==> src/rtl/image_proc_ctrl.sv <==
// Frame-level sequencer for the grayscale/Sobel datapath: aligns processing to frame-valid,
// commits display mode per frame, masks 3x3 border strobes and reports per-frame status.
module image_proc_ctrl #(
    parameter int IMG_W     = 640,
    parameter int IMG_H     = 480,
    parameter int KSIZE     = 3,
    parameter int FLUSH_CYC = 4
) (
    input  logic        iCLK,
    input  logic        iRST,
    input  logic        iEN,
    input  logic        iFVAL,
    input  logic        iWIN_DVAL,
    input  logic        iMODE_WR,
    input  logic [1:0]  iMODE_REQ,
    output logic [1:0]  oMODE,
    output logic        oPROC_EN,
    output logic        oOUT_DVAL,
    output logic        oBORDER,
    output logic [10:0] oCOL,
    output logic [10:0] oROW,
    output logic        oFRAME_DONE,
    output logic [15:0] oFRAME_CNT,
    output logic        oERR
);

    localparam int              FW         = (FLUSH_CYC > 1) ? $clog2(FLUSH_CYC) : 1;
    localparam logic [FW-1:0]   FLUSH_LOAD = FW'(FLUSH_CYC - 1);
    localparam logic [10:0]     COL_LAST   = 11'(IMG_W - 1);
    localparam logic [10:0]     ROW_LAST   = 11'(IMG_H - 1);
    localparam logic [10:0]     EDGE_LIM   = 11'(KSIZE - 1);
    localparam logic [1:0]      MODE_ILL   = 2'd3;

    typedef enum logic [1:0] {
        S_IDLE,
        S_ARMED,
        S_ACTIVE,
        S_FLUSH
    } state_t;

    state_t          state, state_nxt;
    logic            fval_d;
    logic            fval_rise, fval_fall;
    logic [1:0]      mode_pend;
    logic [10:0]     col, row;
    logic            full;
    logic [FW-1:0]   flush_cnt;
    logic            in_frame, strobe, accepted, overflow, interior;
    logic            frame_start, flush_load, flush_end;

    assign fval_rise = iFVAL & ~fval_d;
    assign fval_fall = ~iFVAL & fval_d;

    assign in_frame  = (state == S_ACTIVE) || (state == S_FLUSH);
    assign strobe    = in_frame & iWIN_DVAL;
    assign accepted  = strobe & ~full;
    assign overflow  = strobe & full;
    assign interior  = (col >= EDGE_LIM) && (row >= EDGE_LIM);
    assign oPROC_EN  = in_frame;

    // NOTE: sequential state uses non-blocking assignments so every flop samples pre-edge values.
    always_ff @(posedge iCLK or posedge iRST) begin
        if (iRST) begin
            state <= S_IDLE;
        end else begin
            state <= state_nxt;
        end
    end

    // NOTE: every signal written here gets a default first, so no path can infer a latch.
    always_comb begin
        state_nxt   = state;
        frame_start = 1'b0;
        flush_load  = 1'b0;
        flush_end   = 1'b0;
        unique case (state)
            S_IDLE: begin
                if (iEN) state_nxt = S_ARMED;
            end
            S_ARMED: begin
                if (!iEN) begin
                    state_nxt = S_IDLE;
                end else if (fval_rise) begin
                    state_nxt   = S_ACTIVE;
                    frame_start = 1'b1;
                end
            end
            S_ACTIVE: begin
                if (fval_fall) begin
                    state_nxt  = S_FLUSH;
                    flush_load = 1'b1;
                end
            end
            S_FLUSH: begin
                if (flush_cnt == '0) begin
                    flush_end = 1'b1;
                    state_nxt = iEN ? S_ARMED : S_IDLE;
                end
            end
            default: state_nxt = S_IDLE;
        endcase
    end

    // fval_d resets high so a frame already in progress at reset release is not taken as a start.
    always_ff @(posedge iCLK or posedge iRST) begin
        if (iRST) begin
            fval_d    <= 1'b1;
            mode_pend <= 2'd0;
            oMODE     <= 2'd0;
        end else begin
            fval_d <= iFVAL;
            if (iMODE_WR && (iMODE_REQ != MODE_ILL)) mode_pend <= iMODE_REQ;
            if (frame_start) oMODE <= mode_pend;
        end
    end

    // Window position of the next accepted strobe; full marks the last pixel as consumed.
    always_ff @(posedge iCLK or posedge iRST) begin
        if (iRST) begin
            col  <= '0;
            row  <= '0;
            full <= 1'b0;
        end else if (frame_start) begin
            col  <= '0;
            row  <= '0;
            full <= 1'b0;
        end else if (accepted) begin
            if (col == COL_LAST) begin
                if (row == ROW_LAST) begin
                    full <= 1'b1;
                end else begin
                    col <= '0;
                    row <= row + 11'd1;
                end
            end else begin
                col <= col + 11'd1;
            end
        end
    end

    always_ff @(posedge iCLK or posedge iRST) begin
        if (iRST) begin
            flush_cnt <= '0;
        end else if (flush_load) begin
            flush_cnt <= FLUSH_LOAD;
        end else if ((state == S_FLUSH) && (flush_cnt != '0)) begin
            flush_cnt <= flush_cnt - 1'b1;
        end
    end

    always_ff @(posedge iCLK or posedge iRST) begin
        if (iRST) begin
            oOUT_DVAL <= 1'b0;
            oBORDER   <= 1'b0;
            oCOL      <= '0;
            oROW      <= '0;
        end else begin
            oOUT_DVAL <= accepted & interior;
            oBORDER   <= accepted & ~interior;
            if (accepted) begin
                oCOL <= col;
                oROW <= row;
            end
        end
    end

    // A frame that ends without filling every window position is flagged as short.
    always_ff @(posedge iCLK or posedge iRST) begin
        if (iRST) begin
            oFRAME_DONE <= 1'b0;
            oFRAME_CNT  <= '0;
            oERR        <= 1'b0;
        end else begin
            oFRAME_DONE <= flush_end;
            if (flush_end) oFRAME_CNT <= oFRAME_CNT + 16'd1;
            if (overflow || (flush_end && !full)) oERR <= 1'b1;
        end
    end

endmodule

==> config.mk <==
export PLATFORM = ihp-sg13g2
export DESIGN_NAME = image_proc_ctrl
export DESIGN_NICKNAME = d
export VERILOG_FILES = /design/src/rtl/image_proc_ctrl.sv
export SDC_FILE = /design/constraint.sdc
export NUM_CORES = 1
export LEC_CHECK = 0
export ABC_AREA = 0
export BUFFER_PORTS_ARGS = -buffer_cell sg13g2_buf_2
export CORE_ASPECT_RATIO = 1.2
export CORE_MARGIN = 25
export CORE_UTILIZATION = 61
export DETAILED_ROUTE_END_ITERATION = 8
export GPL_ROUTABILITY_DRIVEN = 0
export PLACE_DENSITY = 0.94
export SYNTH_ARGS = -nofsm -noshare
export SYNTH_HDL_FRONTEND = slang
export SYNTH_SLANG_ARGS = --single-unit
==> constraint.sdc <==
create_clock -name iCLK -period 5.9 [get_ports iCLK]
set_input_delay 1.18 -clock iCLK [delete_from_list [all_inputs] [get_ports iCLK]]
set_output_delay 1.18 -clock iCLK [all_outputs]
set_load 0.05 [all_outputs]
# [Yosys cells after proc, flatten, opt, wreduce, memory -nomap -nowiden]
# Index checks and enable logic that the tools add are counted.
[classes] muxes=28 add_sub_neg=4 bitwise=11 eq_ne=12 n_lt_le_gt_ge=2 reduce_logical=18
[ops] op="$mux 11" n=8
[ops] op="$add 11x1->11 const B" n=2
[ops] op="$ge 11x2->1 const B" n=2
[ops] op="$add 16x1->16 const B" n=1
[ops] op="$mux 2" n=7
[ops] op="$mux 1" n=12
[ops] op="$eq 11x10->1 const B" n=1
[ops] op="$eq 11x9->1 const B" n=1
[ops] op="$ne 2x2->1 const B" n=5
[ops] op="$reduce_bool 2->1" n=5
[ops] op="$pmux 2 s4" n=1
[ops] op="$and 1x1->1" n=7
[ops] op="$ne 3x3->1 const B" n=2
[ops] op="$reduce_and 3->1" n=2
[ops] op="$eq 2x2->1 const B" n=2
[ops] op="$logic_and 1x1->1" n=4
[ops] op="$logic_not 2->1" n=2
[ops] op="$not 1->1" n=4
[ops] op="$reduce_and 4->1" n=1
[ops] op="$eq 2x1->1 const B" n=1
[ops] op="$logic_or 1x1->1" n=2
[ops] op="$reduce_and 2->1" n=1
[ops] op="$sub 2x1->2 const B" n=1
[ops] op="$logic_not 1->1" n=1
[word_totals] in_bits=8 elab_cells=90 regBits=74

# [Logic depth before layout (Yosys ltp)]
[logic_depth] ltp_word=7 ltp_mapped=7 ltp_nobuf=5

# [Worst setup path before layout]
# No wires, ideal clock.
[synth_path] path_kind="input-to-reg" from="input port iWIN_DVAL" to="register col[6]" setup_slack_ps=3929 arrival_ps=1849 path_stages=6 path_cell_list="nand3b_1 buf_4 nor2_2 nand3_1 nor2_2 mux2_1"
[synth_between] elab_chain_cells=4
[synth_rtl] element="start: declaration" line="13" text="input logic iWIN_DVAL,"
[synth_rtl] element="$and 1x1->1" line="55" text="assign strobe = in_frame & iWIN_DVAL;"
[synth_rtl] element="$and 1x1->1" line="56" text="assign accepted = strobe & ~full;"
[synth_rtl] element="$reduce_bool 2->1 (no line)"
[synth_rtl] element="$reduce_and 2->1 (no line)"
[synth_rtl] element="end signal: assignment" line="136" text="col <= col + 11'd1;"
[synth_rtl] element="end: declaration" line="45" text="logic [10:0] col, row;"
# Every way passes these cells.
# A chain may end at the register's enable or synchronous reset.

# [Worst setup path in the final report]
[layout_path] from="input port iWIN_DVAL" to="register row[5]"
[layout_between] elab_chain_cells=4
[layout_rtl] element="$and 1x1->1" line="55"
[layout_rtl] element="$and 1x1->1" line="56"
[layout_rtl] element="$reduce_bool 2->1 (no line)"
[layout_rtl] element="$reduce_and 3->1 (no line)"
[layout_rtl] element="end signal: assignment" line="133" text="row <= row + 11'd1;"
[layout_rtl] element="end: declaration" line="45"
# Every way passes these cells.

==> out/results.tsv <==
stage	metric	value	unit
synth	Avg Cell Area, Syn	19.9	um2
layout	Area Overhead vs Synth	15.6	%
clock_network	Clock Sink Count	74	
timing	final setup vio count	0	
timing	Fmax	0.471	GHz
placement	post-DP HPWL	8160	um
route	Routed Wire Length	10700	um
timing	setup TNS	0	ps
grt	first-pass GRT wire length	16900	um
clock_network	cts bufs inserted	17	
synth	Mapped Nets	311	
clock_network	PostCTS Resize Cnt	0	
die	Boundary Pins	53	
run_status	status	finished, violations left	
critical_path	critical path class	input port to flip-flop	
critical_path	crit end category	flip-flop	
die	die area	0.0224	mm2
timing	worst relative slew slack	76.7	%
critical_path	Worst Path Arrival	2320	ps
run	max cap viols	0	
timing	post-route clock period utilization	36.0	%
grt	global route overflow	0	
timing	Pins Over Slew Limit	0	
critical_path	Buf/Inv on CP	2	
layout	share of layout cells above drive strength 1	21.6	%
run_status	violated checks	fanout limit	
grt	largest net degree at the start of global routing	17	
route	remaining antenna violation count after routing	0	
pwr	Max IR drop VDD	1910	uV
grt	initial antenna violation count	0	
clock_network	worst skew pair latency	330	ps
die	Die Wd	141	um
clock_network	CTS hold repair buffers	0	
critical_path	Worst path slowest cell	nand3b_1	
timing	Tightest Pin Transition	583	ps
critical_path	CP required	6100	ps
layout	ANT cells	0	
critical_path	CP max FO	7	
grt	vias in the first global route	2506	
die	Cell Rows	28	
critical_path	Crit path max-delay family	simple AND/OR/NAND/NOR gates	
synth	post-synthesis sequential area ratio	60.0	%
clock_network	clock tree buffer depth	2	
synth	post-synthesis simple-gate area fraction	19.0	%
grt	global-route Metal2 utilization	18.1	%
timing	max-fanout violation count	1	
clock_network	Clock transition at path regs	30	ps
route	DR DRC count	0	
synth	mux cell area share after synthesis	5.11	%
pwr	LEAKAGE	209	nW
layout	final net count	392	
synth	post-synth cell types	33	
die	Initial Utilization	63.3	%
timing	Hold Vio Cnt, Final	0	
placement	DP Worst Slack	3490	ps
layout	most frequent cells in the layout	dfrbpq_1, buf_2, nand2_1	
die	Core Region	0.00955	mm2
grt	Metal4 Resource Use GR	0.0809	%
critical_path	worst flop-to-flop path startpoint	col[7]$_DFFE_PP0P_	
synth	Synthesis Warnings	1	
timing	Final Skew	3.30	ps
synth	Compound-Gate Fraction of Synth Area	6.43	%
route	DRT iter0 DRCs	159	
grt	grt peak-use layer	Metal2	
route	DR WL/cell	27.5	um
synth	largest family of logic cells by synthesized area	simple AND/OR/NAND/NOR gates	
layout	fillers	406	
grt	Total GRT Usage	6.78	%
critical_path	CP peak stage delay	240	ps
route	drt pass-1 iters	4	
synth	post-synthesis xor/xnor area fraction	6.49	%
clock_network	CTS tree	built	
route	Vias/cell	6.29	
synth	Synth Instances	303	
min_path	Hold Crit Class	flip-flop to flip-flop	
pwr	Cell Pwr Density	203	mW/mm2
synth	post-synthesis cell area	0.00604	mm2
timing	unrepaired setup endpoints after global routing	no	
synth	register bit total from synthesis	74	
timing	final worst path period need	2120	ps
placement	I/O Buffers	52	
layout	most common cell after layout, fill and taps aside	dfrbpq_1	
critical_path	crit path launch type	input port	
clock_network	post-CTS setup buffers	0	
clock_network	clk root buf	buf_4	
die	Tapcells	0	
critical_path	Crit. Startpoint	iWIN_DVAL	
min_path	HP Start	oERR$_DFFE_PP0P_	
die	die height	159	um
timing	post-route setup slack	3780	ps
critical_path	Cell Chain, Critical Path	buf_2, nand3b_1, buf_1, nand2b_2, nor3_2, a21oi_1, nor3_1	
clock_network	htree depth	4	
route	vias post-DR	2441	
grt	GR Metal3 Demand/Resource	9.85	%
## cells by family after synthesis
kind of cell,after synthesis
muxes,17
xor gates and xnor gates,27
AOI/OAI and AO/OA,40
DFF,74
buffers and inverters,25
and+or+nand+nor,120
## registers in the layout (all words and copies together), names as in the netlist
name,cells
fval_d,1
mode_pend,2
oFRAME_DONE,1
full,1
state,2
oMODE,2
oFRAME_CNT,16
oERR,1
row,11
oBORDER,1
oCOL,11
oROW,11
col,11
flush_cnt,2
oOUT_DVAL,1
## power by group
part	internal [mW]	switching [mW]
combinational	0.0855	0.164
sequential	0.790	0.0412
clock	0.207	0.130
total	1.08	0.336
## area by class of cell
type                       instances  area (um2)  area share [%]
sequential                        74        3630            51.9
multi-input combinational        204        2240            32.0
timing repair buffer              71         610            8.73
clock buffer                      17         392            5.61
inverter                          16        87.1            1.25
clock inverter                     6        32.7           0.468
## per-layer routing
layer / routed length [um] / vias to the layer above
Metal2: 6100 / 1122
Metal5: 0 / -
Metal1: - / 1271
Metal3: 4330 / 48
Metal4: 219 / 0
## synthesized netlist by cell type, drive strengths merged
library cell  number  area share, %
dfrbpq            74             60
nor2              27            3.5
nand2             26            3.2
xnor2             20            4.8
o21ai             18            2.7
mux2              17            5.1
inv               16            1.4
nand3             16            2.4
nor3              15            2.7
a21oi             14            2.1
nor4              10            2.3
buf                9            1.6
xor2               7            1.7
a21o               6            1.3
nand2b             5           0.84
nand4              5           0.90
and2               4           0.60
and4               4           0.96
a22oi              2           0.36
and3               2           0.42
nor2b              2           0.30
or2                2           0.33
nand3b             1           0.21
or3                1           0.21
## final timing paths
| check | endpoint | slack (ps) | cells after the start |
|---|---|---|---|
| max | row[5]$_DFFE_PP0P_ | 3780 | 7 |
| min | oERR$_DFFE_PP0P_ | 290 | 1 |
| max reg2reg | col[3]$_DFFE_PP0P_ | 4270 | 5 |
| min reg2reg | oERR$_DFFE_PP0P_ | 290 | 1 |
| max in group asynchronous | oBORDER$_DFF_PP0_ | 3840 | 6 |
| min in group asynchronous | oFRAME_CNT[9]$_DFFE_PP0P_ | 1190 | 2 |
## through the flow
stage	hold WS, ps	power [mW]	instances	area (um2)	utilization, %
global placement	271	1.08	365	6560	68.7
floorplan	261	1.02	303	6040	-
finish	286	1.42	388	6980	73.1
detailed placement	273	1.09	365	6560	68.7
global route	290	1.47	388	6980	73.1
CTS	283	1.43	388	6980	73.1
No activity file was read; power rests on OpenSTA's default activity.
